`config.mk`:
```
export PLATFORM = ihp-sg13g2
export DESIGN_NAME = otter_mem_arbiter
export DESIGN_NICKNAME = d
export VERILOG_FILES = /design/src/rtl/otter_mem_arb_pkg.sv /design/src/rtl/otter_mem_arbiter_rr_arbiter2.sv /design/src/rtl/otter_mem_arbiter.sv
export SDC_FILE = /design/constraint.sdc
export NUM_CORES = 1
export LEC_CHECK = 0
export ABC_CLOCK_PERIOD_IN_PS = 8900
export BUFFER_PORTS_ARGS = -buffer_cell sg13g2_buf_2
export CAP_MARGIN = 10
export CORE_MARGIN = 25
export CORE_UTILIZATION = 35
export CTS_CLUSTER_DIAMETER = 80
export DETAILED_ROUTE_END_ITERATION = 12
export PLACE_DENSITY = 0.64
export RECOVER_POWER = 100
export SKIP_LAST_GASP = 1
export SLEW_MARGIN = 25
export SYNTH_ARGS = -nofsm -noshare
export SYNTH_HDL_FRONTEND = slang
export SYNTH_SLANG_ARGS = --single-unit
```
`constraint.sdc`:
```
create_clock -name CLK -period 8.9 [get_ports CLK]
set_input_delay 1.335 -clock CLK [delete_from_list [all_inputs] [get_ports CLK]]
set_output_delay 1.335 -clock CLK [all_outputs]
set_load 0.05 [all_outputs]
```
`src/rtl/otter_mem_arb_pkg.sv`:
```
// Shared types and constants for the OTTER memory port-2 arbiter.
package otter_mem_arb_pkg;

    typedef enum logic [2:0] {
        IDLE,
        RD_ISSUE,
        RD_WAIT,
        WR_ISSUE,
        DONE
    } arb_state_t;

    typedef enum logic {
        OWN_I,
        OWN_D
    } owner_t;

    localparam int          LINE_WORDS = 4;
    localparam int          LINE_W     = LINE_WORDS * 32;
    localparam logic [31:0] IO_BASE    = 32'h1100_0000;

    localparam logic [1:0] SZ_BYTE = 2'd0;
    localparam logic [1:0] SZ_HALF = 2'd1;
    localparam logic [1:0] SZ_WORD = 2'd2;

    // MMIO space bypasses the line path and returns the sliced port value.
    function automatic logic is_uncached(input logic [31:0] addr);
        return addr >= IO_BASE;
    endfunction

endpackage

```
`src/rtl/otter_mem_arbiter_rr_arbiter2.sv`:
```
// Two-way grant between I-refill and D requests.
// OTTER_MEM_ARB_RR_EN selects round-robin; otherwise D has fixed priority.
module rr_arbiter2
    import otter_mem_arb_pkg::*;
(
`ifdef OTTER_MEM_ARB_RR_EN
    input  logic CLK,
    input  logic RST,
    input  logic upd,
    input  logic i_req,
`endif
    input  logic d_req,
    output logic gnt_d
);

`ifdef OTTER_MEM_ARB_RR_EN
    owner_t last_gnt;

    // On a tie the side not granted last wins; a lone request always wins.
    always_comb begin
        gnt_d = 1'b0;
        if (d_req && (!i_req || last_gnt == OWN_I))
            gnt_d = 1'b1;
    end

    always_ff @(posedge CLK or posedge RST) begin
        if (RST)
            last_gnt <= OWN_I;
        else if (upd)
            last_gnt <= gnt_d ? OWN_D : OWN_I;
    end
`else
    assign gnt_d = d_req;
`endif

endmodule

```
`src/rtl/otter_mem_arbiter.sv`:
```
// Shares OTTER memory port 2 between I-refill and D-cache, one transaction at a time.
// Define OTTER_MEM_ARB_RR_EN for round-robin tie-breaking (default: D priority).
module otter_mem_arbiter
    import otter_mem_arb_pkg::*;
#(
    parameter int ADDR_W = 32
) (
    input  logic              CLK,
    input  logic              RST,
    input  logic              i_req,
    input  logic [ADDR_W-1:0] i_addr,
    output logic              i_ack,
    output logic [127:0]      i_line,
    input  logic              d_req,
    input  logic              d_we,
    input  logic [ADDR_W-1:0] d_addr,
    input  logic [1:0]        d_size,
    input  logic              d_sign,
    input  logic [31:0]       d_wdata,
    output logic              d_ack,
    output logic [127:0]      d_line,
    output logic [ADDR_W-1:0] mem_addr2,
    output logic [31:0]       mem_din2,
    output logic              mem_write2,
    output logic              mem_read2,
    output logic [1:0]        mem_size,
    output logic              mem_sign,
    input  logic [31:0]       mem_r0,
    input  logic [31:0]       mem_r1,
    input  logic [31:0]       mem_r2,
    input  logic [31:0]       mem_r3,
    input  logic [31:0]       mem_dout2
);

    arb_state_t        state;
    owner_t            owner;
    logic              uc_q;
    logic              gnt_d;
    logic [ADDR_W-1:0] sel_addr;
    logic              sel_wr;
    logic              sel_uc;
    logic              sel_line;
    logic [LINE_W-1:0] rd_line;

    rr_arbiter2 u_arb (
`ifdef OTTER_MEM_ARB_RR_EN
        .CLK   (CLK),
        .RST   (RST),
        .upd   (state == IDLE && (i_req || d_req)),
        .i_req (i_req),
`endif
        .d_req (d_req),
        .gnt_d (gnt_d)
    );

    always_comb begin
        sel_addr = gnt_d ? d_addr : i_addr;
        sel_wr   = gnt_d && d_we;
        sel_uc   = gnt_d && !d_we && is_uncached(32'(d_addr));
        sel_line = !sel_wr && !sel_uc;
    end

    // Uncached results are zero-extended into the low word of the line.
    always_comb begin
        rd_line = '0;
        if (uc_q)
            rd_line[31:0] = mem_dout2;
        else
            rd_line = {mem_r3, mem_r2, mem_r1, mem_r0};
    end

    always_ff @(posedge CLK or posedge RST) begin
        if (RST) begin
            state      <= IDLE;
            owner      <= OWN_I;
            uc_q       <= 1'b0;
            mem_addr2  <= '0;
            mem_din2   <= '0;
            mem_size   <= SZ_WORD;
            mem_sign   <= 1'b0;
            mem_read2  <= 1'b0;
            mem_write2 <= 1'b0;
            i_ack      <= 1'b0;
            d_ack      <= 1'b0;
            i_line     <= '0;
            d_line     <= '0;
        end else begin
            case (state)
                IDLE: begin
                    if (i_req || d_req) begin
                        owner     <= gnt_d ? OWN_D : OWN_I;
                        uc_q      <= sel_uc;
                        mem_addr2 <= sel_line ? {sel_addr[ADDR_W-1:4], 4'b0} : sel_addr;
                        mem_size  <= sel_line ? SZ_WORD : d_size;
                        mem_sign  <= sel_line ? 1'b0 : d_sign;
                        mem_din2  <= gnt_d ? d_wdata : 32'h0;
                        if (sel_wr) begin
                            mem_write2 <= 1'b1;
                            state      <= WR_ISSUE;
                        end else begin
                            mem_read2 <= 1'b1;
                            state     <= RD_ISSUE;
                        end
                    end
                end
                RD_ISSUE: begin
                    mem_read2 <= 1'b0;
                    state     <= RD_WAIT;
                end
                RD_WAIT: begin
                    if (owner == OWN_D) begin
                        d_line <= rd_line;
                        d_ack  <= 1'b1;
                    end else begin
                        i_line <= rd_line;
                        i_ack  <= 1'b1;
                    end
                    state <= DONE;
                end
                WR_ISSUE: begin
                    mem_write2 <= 1'b0;
                    d_ack      <= 1'b1;
                    state      <= DONE;
                end
                DONE: begin
                    i_ack <= 1'b0;
                    d_ack <= 1'b0;
                    state <= IDLE;
                end
                default: state <= IDLE;
            endcase
        end
    end

endmodule

```
`ihp-sg13g2_excerpts/config.mk`:
```
# Some lines of ihp-sg13g2/config.mk
# A value set with ?= is a default, which the design's own settings replace.
export DONT_USE_CELLS += \
sg13g2_lgcp_1 \
sg13g2_sighold \
sg13g2_slgcp_1 \
sg13g2_dfrbp_2
export IO_PLACER_V ?= Metal2
export IO_PLACER_H ?= Metal3
export CORE_MARGIN ?= 17.5
export PLACE_DENSITY ?= 0.65
export MIN_ROUTING_LAYER    ?= Metal2
export MAX_ROUTING_LAYER    ?= Metal5
```
`ihp-sg13g2_excerpts/tech.lef`:
```
# Some lines of ihp-sg13g2/lef/sg13g2_tech.lef
LAYER Metal1
  TYPE ROUTING ;
  DIRECTION HORIZONTAL ;
  PITCH 0.42 ;
  WIDTH 0.16 ;
END Metal1
LAYER Metal2
  TYPE ROUTING ;
  DIRECTION VERTICAL ;
  PITCH 0.48 ;
  WIDTH 0.20 ;
END Metal2
LAYER Metal3
  TYPE ROUTING ;
  DIRECTION HORIZONTAL ;
  PITCH 0.42 ;
  WIDTH 0.20 ;
END Metal3
LAYER Metal4
  TYPE ROUTING ;
  DIRECTION VERTICAL ;
  PITCH 0.48 ;
  WIDTH 0.20 ;
END Metal4
LAYER Metal5
  TYPE ROUTING ;
  DIRECTION HORIZONTAL ;
  PITCH 0.42 ;
  WIDTH 0.20 ;
END Metal5
# Some lines of ihp-sg13g2/lef/sg13g2_stdcell.lef
SITE CoreSite
  CLASS CORE ;
  SIZE 0.48 BY 3.78 ;
END CoreSite
```
`ihp-sg13g2_excerpts/setRC.tcl`:
```
# Some lines of ihp-sg13g2/setRC.tcl
# Resistance in kohm and capacitance in pF, per um of wire. Final timing uses extracted values instead.
set_layer_rc -layer Metal2 -resistance 2.53519E-03 -capacitance 1.69121E-04
set_layer_rc -layer Metal3 -resistance 1.54329E-03 -capacitance 1.82832E-04
set_layer_rc -layer Metal4 -resistance 6.31424E-04 -capacitance 1.66454E-04
set_layer_rc -layer Metal5 -resistance 6.84051E-04 -capacitance 8.57431E-05
set_wire_rc -signal -resistance 2.07259E-03 -capacitance 1.73072E-04
set_wire_rc -clock -resistance 2.48603E-03 -capacitance 1.44812E-04
```
`ihp-sg13g2_excerpts/cells.lib`:
```
/* An excerpt, not the whole library; the values are those that the flow read. It holds, for a
   selection of cell families, the type with the most total area after synthesis of run 1. Some
   cells of the worst setup path after synthesis of run 1 are included. Some of that path's arcs
   have their delay table, with only the index points near the path's slews and loads. Of an arc's
   conditions, only those that set its delay on the path are kept. Everything else is left out. */
/* ihp-sg13g2/lib/sg13g2_stdcell_typ_1p20V_25C.lib */
library (sg13g2_stdcell_typ_1p20V_25C) {
  delay_model : table_lookup;
  capacitive_load_unit (1,pf);
  leakage_power_unit : "1pW";
  time_unit : "1ns";
  voltage_unit : "1V";
  nom_temperature : 25;
  nom_voltage : 1.2;
  operating_conditions (sg13g2_stdcell_typ_1p20V_25C) {
    process : 1;
    temperature : 25;
    voltage : 1.2;
  }
  lu_table_template (TIMING_DELAY_7x7ds1) {
    variable_1 : input_net_transition;
    variable_2 : total_output_net_capacitance;
  }
  cell (sg13g2_a22oi_1) {
    area : 10.8486;
    pin (Y) {
      direction : "output";
      function : "!((A1*A2)+(B1*B2))";
      timing () {
        related_pin : "A2";
        timing_sense : negative_unate;
        timing_type : combinational;
        when : "(A1 * B1)";
        cell_rise (TIMING_DELAY_7x7ds1) {
          index_1 ("0.0186, 0.0966");
          index_2 ("0.001, 0.0234");
          values ( \
            "0.0613914, 0.19217", \
            "0.0914372, 0.225951" \
          );
        }
      }
    }
    pin (A1) {
      direction : "input";
      capacitance : 0.00310361;
      rise_capacitance : 0.00308057;
      fall_capacitance : 0.00312665;
    }
    pin (A2) {
      direction : "input";
      capacitance : 0.00309569;
      rise_capacitance : 0.00314706;
      fall_capacitance : 0.00304433;
    }
    pin (B1) {
      direction : "input";
      capacitance : 0.00303787;
      rise_capacitance : 0.00317505;
      fall_capacitance : 0.0029007;
    }
    pin (B2) {
      direction : "input";
      capacitance : 0.00301539;
      rise_capacitance : 0.00307879;
      fall_capacitance : 0.002952;
    }
  }
  cell (sg13g2_buf_2) {
    area : 9.072;
    pin (X) {
      direction : "output";
      function : "A";
      timing () {
        related_pin : "A";
        timing_sense : positive_unate;
        timing_type : combinational;
        cell_rise (TIMING_DELAY_7x7ds1) {
          index_1 ("0.0186, 0.0966");
          index_2 ("0.001, 0.0468");
          values ( \
            "0.0560683, 0.126202", \
            "0.0935084, 0.164723" \
          );
        }
      }
    }
    pin (A) {
      direction : "input";
      capacitance : 0.00261926;
      rise_capacitance : 0.002663;
      fall_capacitance : 0.00257552;
    }
  }
  cell (sg13g2_buf_8) {
    area : 23.5872;
    cell_leakage_power : 692.69;
    pin (X) {
      direction : "output";
      function : "A";
    }
    pin (A) {
      direction : "input";
      capacitance : 0.00856578;
      rise_capacitance : 0.00870885;
      fall_capacitance : 0.00842272;
    }
  }
  cell (sg13g2_dfrbpq_1) {
    area : 48.9888;
    cell_leakage_power : 510.516;
    pin (Q) {
      direction : "output";
      function : "IQ";
    }
    pin (CLK) {
      direction : "input";
      capacitance : 0.00276968;
      rise_capacitance : 0.00296935;
      fall_capacitance : 0.00253673;
    }
    pin (D) {
      direction : "input";
      capacitance : 0.00141962;
      rise_capacitance : 0.00140953;
      fall_capacitance : 0.00142972;
    }
    pin (RESET_B) {
      direction : "input";
      capacitance : 0.00508666;
      rise_capacitance : 0.00509659;
      fall_capacitance : 0.00507838;
    }
    ff (IQ,IQN) {
      clear : "RESET_B'";
      clocked_on : "CLK";
      next_state : "D";
    }
  }
  cell (sg13g2_nand2_1) {
    area : 7.2576;
    cell_leakage_power : 81.2456;
    pin (Y) {
      direction : "output";
      function : "!(A*B)";
    }
    pin (A) {
      direction : "input";
      capacitance : 0.00288593;
      rise_capacitance : 0.00292764;
      fall_capacitance : 0.00284422;
    }
    pin (B) {
      direction : "input";
      capacitance : 0.00297812;
      rise_capacitance : 0.00309603;
      fall_capacitance : 0.0028602;
    }
  }
  cell (sg13g2_nor3_2) {
    area : 16.3296;
    pin (Y) {
      direction : "output";
      function : "!(A+B+C)";
      timing () {
        related_pin : "A";
        timing_sense : negative_unate;
        timing_type : combinational;
        cell_fall (TIMING_DELAY_7x7ds1) {
          index_1 ("0.0186, 0.0966");
          index_2 ("0.001, 0.0468");
          values ( \
            "0.0262725, 0.0810748", \
            "0.0566135, 0.128272" \
          );
        }
      }
    }
    pin (A) {
      direction : "input";
      capacitance : 0.00575969;
      rise_capacitance : 0.00569391;
      fall_capacitance : 0.00582547;
    }
    pin (B) {
      direction : "input";
      capacitance : 0.0057518;
      rise_capacitance : 0.00575015;
      fall_capacitance : 0.00575344;
    }
    pin (C) {
      direction : "input";
      capacitance : 0.00557185;
      rise_capacitance : 0.00574315;
      fall_capacitance : 0.00540054;
    }
  }
  cell (sg13g2_o21ai_1) {
    area : 9.072;
    cell_leakage_power : 126.64;
    pin (Y) {
      direction : "output";
      function : "!((A1+A2)*B1)";
    }
    pin (A1) {
      direction : "input";
      capacitance : 0.00337155;
      rise_capacitance : 0.00346418;
      fall_capacitance : 0.00327892;
    }
    pin (A2) {
      direction : "input";
      capacitance : 0.0033406;
      rise_capacitance : 0.00352754;
      fall_capacitance : 0.00315366;
    }
    pin (B1) {
      direction : "input";
      capacitance : 0.00320963;
      rise_capacitance : 0.00329962;
      fall_capacitance : 0.00311964;
    }
  }
  cell (sg13g2_or4_1) {
    area : 14.5152;
    pin (X) {
      direction : "output";
      function : "(A+B+C+D)";
      timing () {
        related_pin : "A";
        timing_sense : positive_unate;
        timing_type : combinational;
        cell_fall (TIMING_DELAY_7x7ds1) {
          index_1 ("0.0186, 0.0966, 0.174");
          index_2 ("0.001, 0.0234, 0.039");
          values ( \
            "0.186325, 0.273292, 0.314355", \
            "0.21251, 0.299456, 0.341238", \
            "0.231399, 0.318971, 0.360401" \
          );
        }
      }
    }
    pin (A) {
      direction : "input";
      capacitance : 0.00258785;
      rise_capacitance : 0.00260102;
      fall_capacitance : 0.00257468;
    }
    pin (B) {
      direction : "input";
      capacitance : 0.00249715;
      rise_capacitance : 0.00253225;
      fall_capacitance : 0.00246206;
    }
    pin (C) {
      direction : "input";
      capacitance : 0.00246439;
      rise_capacitance : 0.00251537;
      fall_capacitance : 0.00241342;
    }
    pin (D) {
      direction : "input";
      capacitance : 0.00238229;
      rise_capacitance : 0.00248657;
      fall_capacitance : 0.00227801;
    }
  }
}
```
; Cells and area after synthesis of run 1, for the excerpt's cell types
[synth_cell_usage]
columns = cell, n, area_um2
row1 = dfrbpq_1, 332, 16264.3
row2 = o21ai_1, 293, 2658.1
row3 = nand2_1, 288, 2090.2
row4 = buf_8, 64, 1509.6
row5 = a22oi_1, 35, 379.7
row6 = nor3_2, 6, 98.0
row7 = buf_2, 4, 36.3
row8 = or4_1, 2, 29.0
row9 = other types (16), 322, 2921.2
row10 = total, 1346, 25986.3

; Cell delays on the worst setup path before layout of run 1
; Ideal clock, no wire load.
[synth_path_start]
path_kind = input to register
port_arrival_ns = 1.3350
[synth_path_arcs]
columns = cell, pins, edges, input_slew_ns, output_load_pF, arc_delay_ns, t_out_ns
row1 = or4_1, A -> X, fall -> fall, 0.0000, 0.0061, 0.1998, 1.5348
row2 = a22oi_1, A2 -> Y, fall -> rise, 0.0519, 0.0027, 0.0840, 1.6189
row3 = buf_2, A -> X, rise -> rise, 0.0660, 0.0323, 0.1272, 1.7460
row4 = nor3_2, A -> Y, rise -> fall, 0.0767, 0.0026, 0.0512, 1.7972
row5 = a21o_1, B1 -> X, fall -> fall, 0.0311, 0.0014, 0.0966, 1.8938
[synth_path_end]
arrival_ns = 1.8938
required_time_ns = 8.7806
slack_ns = 6.8868

==> results of run 1 <==
-- cell families (layout without fill, tap and decap cells) --
logic type	count (synthesis)	count (layout)	share of synthesized area [%]
AOI/OAI and AO/OA	401	401	14.3
buffers and inverters	140	886	8.36
DFF	332	332	62.6
and+or+nand+nor	473	473	14.7
-- worst paths after layout --
| path | from | end | slack (ns) | cells after the start |
|---|---|---|---|---|
| max reg2reg | state[2]$_DFFE_PP0P_ | d_line[71]$_DFFE_PP0P_ | 6.77 | 10 |
| min in group asynchronous | RST | i_line[119]$_DFFE_PP0P_ | 1.33 | 2 |
| min | mem_addr2[18]$_DFFE_PP0P_ | mem_addr2[18]$_DFFE_PP0P_ | 0.28 | 2 |
| max in group CLK | d_req | mem_din2[9]$_DFFE_PP0P_ | 6.20 | 11 |
| max | RST | i_line[69]$_DFFE_PP0P_ | 5.99 | 9 |
| min reg2reg | mem_addr2[18]$_DFFE_PP0P_ | mem_addr2[18]$_DFFE_PP0P_ | 0.28 | 2 |
-- critical path: cells and delay by family --
kind | cells | cell delay [ns]
buffers and inverters | 9 | 1.73
-- flip-flops by register name (all words and copies together) (netlist names) --
signal and cells:
mem_din2 32, i_ack 1, uc_q 1, owner 1
mem_addr2 32, mem_size 2, mem_sign 1, d_ack 1
state 3, mem_read2 1, i_line 128, d_line 128
mem_write2 1
-- power by group through the flow --
stage,registers (uW),clock network [uW],logic [uW]
6_report,3220,1400,2530
5_1_grt,3280,1470,2720
4_1_cts,3240,1410,2690
3_5_place_dp,3240,0,2690
3_3_place_gp,3240,0,2660
2_1_floorplan,4290,0,884
-- layer usage --
metal,up-vias,routed length [microns]
Metal5,-,0
Metal4,0,575
Metal3,94,38400
Metal2,5712,32900
Metal1,6212,-
-- stage by stage --
| step | hold slack [ns] | setup WS [ns] | instances |
|---|---|---|---|
| global placement | 0.271 | 5.67 | 2025 |
| global route | 0.287 | 5.80 | 2092 |
| floorplan | 0.318 | 1.76 | 1346 |
| detailed placement | 0.275 | 5.60 | 2025 |
| CTS | 0.283 | 5.96 | 2092 |
| finish | 0.278 | 5.99 | 2092 |
-- cell usage in the layout, fill, tap and decap left out, drive strengths merged --
| cell | Yosys | final |
|---|---|---|
| dfrbpq | 332 | 332 |
| nand2 | 288 | 288 |
| a21o | 7 | 7 |
| nand3b | 1 | 1 |
| and2 | 34 | 34 |
| nor2b | 34 | 34 |
| nor2 | 7 | 7 |
| a21oi | 66 | 66 |
| nand3 | 1 | 1 |
| a22oi | 35 | 35 |
| nor3 | 6 | 6 |
| buf | 103 | 845 |
| or3 | 2 | 2 |
| inv | 37 | 41 |
| nand2b | 98 | 98 |
| o21ai | 293 | 293 |
| or4 | 2 | 2 |
-- layout make-up --
| type | count | area share, % |
|---|---|---|
| flip-flops and latches | 332 | 49.6 |
| repair buffers | 782 | 18.7 |
| clock buffers | 63 | 7.99 |
| clock inverters | 4 | 0.0886 |
| inverters | 37 | 0.614 |
| multi-input cells | 874 | 22.9 |
==> results.ini, run 1 <==
[die]
io_pins = 591
fp-row-count = 71
tap_cells = 0
fp.dieH_microns = 322
die_w_microns = 322
start_util_pct = 35.6
die_area_sq_mm = 0.104
core_sq_mm = 0.0729

[global_route]
gr-usage-metal3_pct = 16.6
grt_antenna_before_repair = 0
gr-usage-metal4_pct = 0
track_usage_pct = 8.69
grt_first_pass_wirelength_mm = 101
grtUsagemetal2_pct = 18.2
overflow = 0
grt_max_degree = 9
top_usage_layer = Metal2
grt_pass1_vias = 12800

[clock_network]
post-cts-setup-buffers = 0
cts_buffers = 55
cts_tree = done
cts.htree.levels = 3
clockBufferDepth = 3
postCtsHoldBufs = 0
clock_latency_ns = 0.34
cts.clk_slew.worst_paths_ns = 0.03
cts_resized = 0
cts-root-buf = buf_8
clock_sinks = 332

[worst_setup_path]
cp.arrival_ns = 3.06
cp-end-kind = asynchronous set/reset pin
cpPeakStageDelay_ns = 0.25
worstPathRequired_ns = 9.05
crit_top_cell = buf_1
cp-start-kind = input pin
critPathKind = in2async
crit_chain = buf_2 > inv_1 > buf_1 > buf_1 > buf_1 > buf_1 > buf_1 > buf_1 > buf_1
path_max_fanout = 8
cp_slowest_cell = buf_1

[pwr]
cellPowerDensity_mw_per_mm2 = 218
seqPwrFrac_pct = 45.0
worst_ir_drop_vdd_mv = 4.58
power.internal_uw = 4490
p_comb_share_pct = 35.4
p_switching_uw = 2660
switching_share_pct = 37.2
leakagePower_uw = 2.72
clock_power_share_pct = 19.6
power_uw = 7150

[cells_and_area]
multiInputGateArea_sq_mm = 0.00752
area_growth_pct = 26.1
fillCellCount = 4412
drive_gt1_share_pct = 15.5
fin_area_sq_mm = 0.0328
regArea_sq_mm = 0.0163
diodes = 0
utilization_pct = 45.0
nNetsFinal = 2346

[synthesis]
synth_cells = 1346
synth_area_per_cell_sq_um = 19.3
ys_types = 24
synth_most_common_cell = dfrbpq_1
synthesis.area_sq_mm = 0.0260
yosysTopAreaCell = dfrbpq_1
synth_area_leaders = dfrbpq_1 63%, o21ai_1 10%, nand2_1 8.0%
seq_area_frac_synth_pct = 62.6
synth_warnings = 1
synth_seq_cells = 332
synth_ff_type = dfrbpq_1
syn_nets = 1610
synth.top_cells.by_count = 332 x dfrbpq_1, 293 x o21ai_1, 288 x nand2_1, 98 x nand2b_1, 66 x a21oi_1
synth_top_area_share_pct = 62.6

[detailed_routing]
vias = 12000
totalWireLength_mm = 71.9
drtPass1Iterations = 5
first_iter_violations = 506
ant_nets = 0
vias_per_cell = 5.74
route.detailed.drc = 0
wire_per_inst_microns = 34.3

[timing]
setup_violations = 0
fanout_violations = 0
fin_crit_sh_pct = 32.7
setup_tns_ns = 0
worstMarginPinSlew_ns = 0.400
rsz0062_at_grt = false
fin_crit_ns = 2.91
maxSlewViolCount = 0
fmax_mhz = 343
relSlewSlack_pct = 84.1
hold_violations = 0
finalClockSkew_ns = 0.0101

[hold_path]
worstHoldPathType = reg2reg

[placement]
routabilityCongestion = 0.639
port_buffers = 590
dp_hpwl_mm = 60.8
post_dp_cell_area_sq_mm = 0.0308

[run_status]
outcome = finished clean

[flow_run]
drv_cap = 0

Note: power is estimated with default switching activity, not from simulation.
==> run 2, diff against run 1 <==
--- a/config.mk
+++ b/config.mk
@@ -5,14 +5,14 @@
 export SDC_FILE = /design/constraint.sdc
 export NUM_CORES = 1
 export LEC_CHECK = 0
-export ABC_CLOCK_PERIOD_IN_PS = 8900
+export ABC_CLOCK_PERIOD_IN_PS = 2600
 export BUFFER_PORTS_ARGS = -buffer_cell sg13g2_buf_2
 export CAP_MARGIN = 10
 export CORE_MARGIN = 25
 export CORE_UTILIZATION = 35
 export CTS_CLUSTER_DIAMETER = 80
 export DETAILED_ROUTE_END_ITERATION = 12
-export PLACE_DENSITY = 0.64
+export PLACE_DENSITY = 0.67
 export RECOVER_POWER = 100
 export SKIP_LAST_GASP = 1
 export SLEW_MARGIN = 25
==> constraint.sdc (replaced) <==
create_clock -name CLK -period 2.6 [get_ports CLK]
set_input_delay 0.39 -clock CLK [delete_from_list [all_inputs] [get_ports CLK]]
set_output_delay 0.39 -clock CLK [all_outputs]
set_load 0.05 [all_outputs]
==> results.ini, run 2 (synthesis gave the netlist of run 1 again) <==
[die]
core_sq_mm = 0.0729  ; unchanged
fp-row-count = 71  ; unchanged
start_util_pct = 35.6  ; unchanged
tap_cells = 0  ; unchanged
die_area_sq_mm = 0.104  ; unchanged
io_pins = 591  ; unchanged
die_w_microns = 322  ; unchanged
fp.dieH_microns = 322  ; unchanged

[cells_and_area]
final_common_cell = buf_1
diodes = 0  ; unchanged
area_growth_pct = 25.8
fin_area_sq_mm = 0.0327  ; -0.29%
nNetsFinal = 2360  ; +0.60%
fillCellCount = 4459  ; +1.1%
final_cell_mix = 536 x buf_1, 332 x dfrbpq_1, 293 x o21ai_1
reg_top3 = d_line: 128 flops, i_line: 128 flops
drive_gt1_share_pct = 15.3  ; -0.19 points

[worst_setup_path]
crit_end = d_line[74]$_DFFE_PP0P_
worstPathRequired_ns = 2.74  ; -6.31 ns
cp-start-kind = input pin
r2r_slack_ns = 1.09  ; -5.68 ns
rr_endpoint = mem_addr2[8]$_DFFE_PP0P_
cp-end-kind = asynchronous set/reset pin
cp.arrival_ns = 1.69  ; -1.37 ns
path_max_fanout = 8  ; unchanged
critPathKind = in2async
rr_startpoint = state[0]$_DFFE_PP0P_
crit_start = RST
reg2regPathDepth = 7  ; -3

[detailed_routing]
wire_per_inst_microns = 35.3  ; +2.7%
route.detailed.drc = 0  ; unchanged
totalWireLength_mm = 74.2  ; +3.3%
vias = 12200  ; +1.4%
wl_metal2_mm = 35.8  ; +8.7%
wl_metal3_mm = 37.4  ; -2.5%
drtPass1Iterations = 5  ; unchanged
wl_metal4_mm = 1.04  ; +82%
vias_per_cell = 5.79  ; +0.78%
first_iter_violations = 526  ; +4.0%
ant_nets = 0  ; unchanged

[flow_run]
drv_cap = 0  ; unchanged

[placement]
port_buffers = 590  ; unchanged
post_dp_cell_area_sq_mm = 0.0309  ; +0.51%
dp_hpwl_mm = 62.6  ; +3.1%
routabilityCongestion = 0.641  ; +0.38%

[clock_network]
cts_tree = done
cts_buffers = 52  ; -5.5%
cts.clk_slew.worst_paths_ns = 0.03  ; about the same
post-cts-setup-buffers = 0  ; unchanged
cts.htree.levels = 3  ; unchanged
clock_latency_ns = 0.34  ; about the same
postCtsHoldBufs = 0  ; unchanged
clockBufferDepth = 3  ; unchanged
cts-root-buf = buf_8
clock_sinks = 332  ; unchanged
cts_resized = 0  ; unchanged

[timing]
rsz0062_at_grt = false
fmax_mhz = 645
fanout_violations = 0  ; unchanged
fin_crit_ns = 1.55
worstMarginPinSlew_ns = 0.362  ; -0.0374 ns
fin_crit_sh_pct = 59.6
hold_violations = 0  ; unchanged
finalClockSkew_ns = 0.0114  ; +0.00124 ns
setup_tns_ns = 0  ; unchanged
relSlewSlack_pct = 85.6  ; +1.5 points
setup_violations = 0  ; unchanged
maxSlewViolCount = 0  ; unchanged

[global_route]
grt_pass1_vias = 12800  ; +0.023%
track_usage_pct = 9.01  ; +0.32 points
overflow = 0  ; unchanged
grt_antenna_before_repair = 0  ; unchanged
grt_first_pass_wirelength_mm = 104  ; +3.3%
grt_max_degree = 9  ; unchanged

[pwr]
worst_ir_drop_vdd_mv = 12.2  ; +170%
leakagePower_uw = 2.71  ; -0.33%
cellPowerDensity_mw_per_mm2 = 741  ; +240%

[run_status]
outcome = finished clean

[hold_path]
worstHoldPathType = in2reg

==> run 2: changes by cell type in the layout (fill, tap and decap cells not counted), sizes merged <==
cell  delta
buf     +11
inv      +2
==> run 2: report_power, final <==
group	total [uW]	switching, uW	internal, uW
clock network	4480	1540	2930
logic	8730	6760	1970
registers	11000	804	10200
==> run 2: worst min path at each step <==
stage	start	to	cells past startpoint
after global placement	i_line[74]$_DFFE_PP0P_	i_line[74]$_DFFE_PP0P_	2
after CTS	d_wdata[11]	mem_din2[11]$_DFFE_PP0P_	3
final	d_wdata[11]	mem_din2[11]$_DFFE_PP0P_	3
after detailed placement	i_line[37]$_DFFE_PP0P_	i_line[37]$_DFFE_PP0P_	2
after global routing	d_wdata[5]	mem_din2[5]$_DFFE_PP0P_	3
after floorplan	state[2]$_DFFE_PP0P_	state[2]$_DFFE_PP0P_	2
==> run 2: area by class of cell <==
type	instances	area (sq um)	share of cell area [%]
clock buffer	57	2390	7.31
sequential	332	16300	49.8
clock inverter	6	43.5	0.133
timing repair buffer	799	6280	19.2
inverter	37	203	0.622
multi-input combinational	874	7500	23.0
==> run 2: worst max-delay path, cell delays in order <==
cell and delay, ns:
buf_2 0.06, inv_1 0.23, buf_1 0.30, buf_1 0.20, buf_1 0.24, buf_1 0.27
==> run 2: routing by layer <==
layer   share of wire [%]  track usage (%)
Metal3                 50             16.2
Metal2                 48             20.1
Metal5                  0                0
Metal4                1.4           0.0328
==> run 2: metrics by stage <==
| step | worst slack [ns] | utilization (%) | std cells | power [uW] | hold slack [ns] |
|---|---|---|---|---|---|
| 3_5_place_dp | 0.992 | 42.4 | 2042 | 20400 | 0.276 |
| 3_3_place_gp | 1.09 | 42.4 | 2042 | 20200 | 0.271 |
| 2_1_floorplan | 0.560 | - | 1346 | 17600 | 0.318 |
| 4_1_cts | 1.07 | 45.8 | 2105 | 24900 | 0.184 |
| 6_report | 1.05 | 44.8 | 2105 | 24200 | 0.235 |
| 5_1_grt | 0.861 | 44.8 | 2105 | 25300 | 0.185 |
==> run 3, diff against run 2 <==
--- a/config.mk
+++ b/config.mk
@@ -5,7 +5,7 @@
 export SDC_FILE = /design/constraint.sdc
 export NUM_CORES = 1
 export LEC_CHECK = 0
-export ABC_CLOCK_PERIOD_IN_PS = 2600
+export ABC_CLOCK_PERIOD_IN_PS = 1300
 export BUFFER_PORTS_ARGS = -buffer_cell sg13g2_buf_2
 export CAP_MARGIN = 10
 export CORE_MARGIN = 25
==> constraint.sdc (replaced) <==
create_clock -name CLK -period 1.3 [get_ports CLK]
set_input_delay 0.195 -clock CLK [delete_from_list [all_inputs] [get_ports CLK]]
set_output_delay 0.195 -clock CLK [all_outputs]
set_load 0.05 [all_outputs]
==> results.ini, run 3 (synthesis gave the netlist of run 1 again) <==
[timing]
fanout_violations = 0  ; unchanged
setup_tns_ns = 0  ; unchanged
whs_ns = 0.0448  ; -0.190 ns
setup_violations = 0  ; unchanged
relSlewSlack_pct = 86.5  ; +0.92 points
worstMarginPinSlew_ns = 0.339  ; -0.0231 ns
hold_violations = 0  ; unchanged
finalClockSkew_ns = 0.0116  ; +0.000262 ns
fin_crit_ns = 1.18
maxSlewViolCount = 0  ; unchanged
fmax_mhz = 850
rsz0062_at_grt = false
fin_crit_sh_pct = 90.5

[placement]
dp.cells = 2072  ; +1.5%
dp_hpwl_mm = 62.4  ; -0.33%
routabilityCongestion = 0.639  ; -0.34%
port_buffers = 590  ; unchanged
post_dp_cell_area_sq_mm = 0.0314  ; +1.6%

[die]
die_area_sq_mm = 0.104  ; unchanged
tap_cells = 0  ; unchanged
core_sq_mm = 0.0729  ; unchanged
die_w_microns = 322  ; unchanged
fp-row-count = 71  ; unchanged
start_util_pct = 35.6  ; unchanged
fp.dieH_microns = 322  ; unchanged
io_pins = 591  ; unchanged

[cells_and_area]
area_growth_pct = 27.3
final_common_cell = buf_1
diodes = 0  ; unchanged
reg_top3 = d_line: 128 flops, i_line: 128 flops
nNetsFinal = 2393  ; +1.4%
fin_area_sq_mm = 0.0331  ; +1.2%
stdcell_count = 2137  ; +1.5%
fillCellCount = 4402  ; -1.3%
final_cell_mix = 544 x buf_1, 332 x dfrbpq_1, 293 x o21ai_1
drive_gt1_share_pct = 16.3  ; +0.99 points

[worst_setup_path]
path_buf_inv = 3  ; -3
cp-end-kind = flop
cp-start-kind = flop
cp_slowest_cell = dfrbpq_1
cpPeakStageDelay_ns = 0.23  ; -0.07 ns
path_max_fanout = 8  ; unchanged
crit_chain = nor3_2 > nand2b_1 > buf_1 > buf_1 > buf_1 > nand2_1 > o21ai_1
cp.arrival_ns = 1.39  ; -0.30 ns
worstPathRequired_ns = 1.51  ; -1.23 ns
cpLargestDelayFamily = buffers and inverters
critPathKind = reg2reg
crit_top_cell = buf_1

[clock_network]
post-cts-setup-buffers = 0  ; unchanged
cts.clk_slew.worst_paths_ns = 0.03  ; about the same
clockBufferDepth = 3  ; unchanged
clock_latency_ns = 0.33  ; about the same
cts.htree.levels = 3  ; unchanged
cts_buffers = 52  ; unchanged
cts_tree = done
clock_sinks = 332  ; unchanged
cts-root-buf = buf_8

[global_route]
grt_pass1_vias = 12900  ; +0.53%
grt_first_pass_wirelength_mm = 103  ; -1.2%
track_usage_pct = 8.94  ; -0.076 points
grt_antenna_before_repair = 0  ; unchanged
grt_max_degree = 9  ; unchanged
overflow = 0  ; unchanged

[hold_path]
worstHoldPathType = in2reg

[detailed_routing]
ant_nets = 0  ; unchanged
wl_metal4_microns = 876  ; -16%
wire_per_inst_microns = 34.5  ; -2.2%
wl_metal3_mm = 38.5  ; +2.7%
wl_metal2_mm = 34.3  ; -3.9%
totalWireLength_mm = 73.7  ; -0.76%
vias = 12300  ; +0.61%
vias_per_cell = 5.74  ; -0.90%
route.detailed.drc = 0  ; unchanged
drtPass1Iterations = 4  ; -1
first_iter_violations = 580  ; +10%

[run_status]
outcome = finished clean

[pwr]
p_comb_share_pct = 36.4  ; +0.3 points
cellPowerDensity_mw_per_mm2 = 1470  ; +98%
seqPwrFrac_pct = 45.4  ; about the same
power.internal_uw = 30400  ; +100%
clock_power_share_pct = 18.2  ; -0.3 points
switching_share_pct = 37.4  ; -0.19 points
p_switching_uw = 18200  ; +100%
worst_ir_drop_vdd_mv = 28.2  ; +130%
leakagePower_uw = 2.70  ; -0.40%

[flow_run]
drv_cap = 0  ; unchanged

## run 3: routing by layer
| metal | vias to the layer above | track usage, % | part of all wire, % |
|---|---|---|---|
| Metal3 | 134 | 16.7 | 52 |
| Metal1 | 6320 | - | - |
| Metal4 | 0 | 0 | 1.2 |
| Metal5 | - | 0 | 0 |
| Metal2 | 5807 | 19.3 | 47 |
## run 3: path summary, 6_finish.rpt
kind | from | end | slack [ns] | depth (start not counted)
worst max register to register | state[2]$_DFFE_PP0P_ | mem_addr2[10]$_DFFE_PP0P_ | 0.12 | 7
min in group asynchronous | RST | d_line[23]$_DFFE_PP0P_ | 0.50 | 3
worst min register to register | d_line[110]$_DFFE_PP0P_ | d_line[110]$_DFFE_PP0P_ | 0.28 | 2
worst max-delay path | state[2]$_DFFE_PP0P_ | mem_addr2[10]$_DFFE_PP0P_ | 0.12 | 7
max in group asynchronous | RST | d_line[36]$_DFFE_PP0P_ | 0.13 | 5
worst min-delay path | d_sign | mem_sign$_DFFE_PP0P_ | 0.04 | 3
## run 3: final cells by class
type                       count  area [sq um]  share of cell area, %
sequential                   332         16300                   49.2
clock inverter                 5          39.9                  0.121
inverter                      37           203                  0.614
clock buffer                  57          2390                   7.22
timing repair buffer         832          6670                   20.2
multi-input combinational    874          7520                   22.7
## run 3: power by group through the flow
stage,registers [uW],clock network [uW],logic (uW)
after floorplan,29100,0,6050
after global placement,22100,0,18700
after detailed placement,22200,0,18900
after CTS,22100,8960,18900
after global routing,22400,9310,18900
final,22100,8860,17700
## run 3: metrics by stage
step / power, uW / setup WS (ns) / utilization [%]
floorplan: 35100 / 0.171 / -
finish: 48600 / 0.123 / 45.4
global route: 50700 / 0.00113 / 45.4
detailed placement: 41100 / 0.105 / 43.1
global placement: 40700 / 0.158 / 43.1
CTS: 50000 / 0.112 / 46.4
## run 3: worst min-delay path: cells and delay by family
family          cells  cell delay (ns)
buf+inv             1             0.06
compound gates      1             0.05
simple gates        1             0.03
## run 3: timing repair
item / in CTS / in global routing
setup endpoints to repair: 0 / 4
hold buffers: 0 / 3
endpoints found under the hold margin: 0 / 3
gates resized for setup: 0 / 2
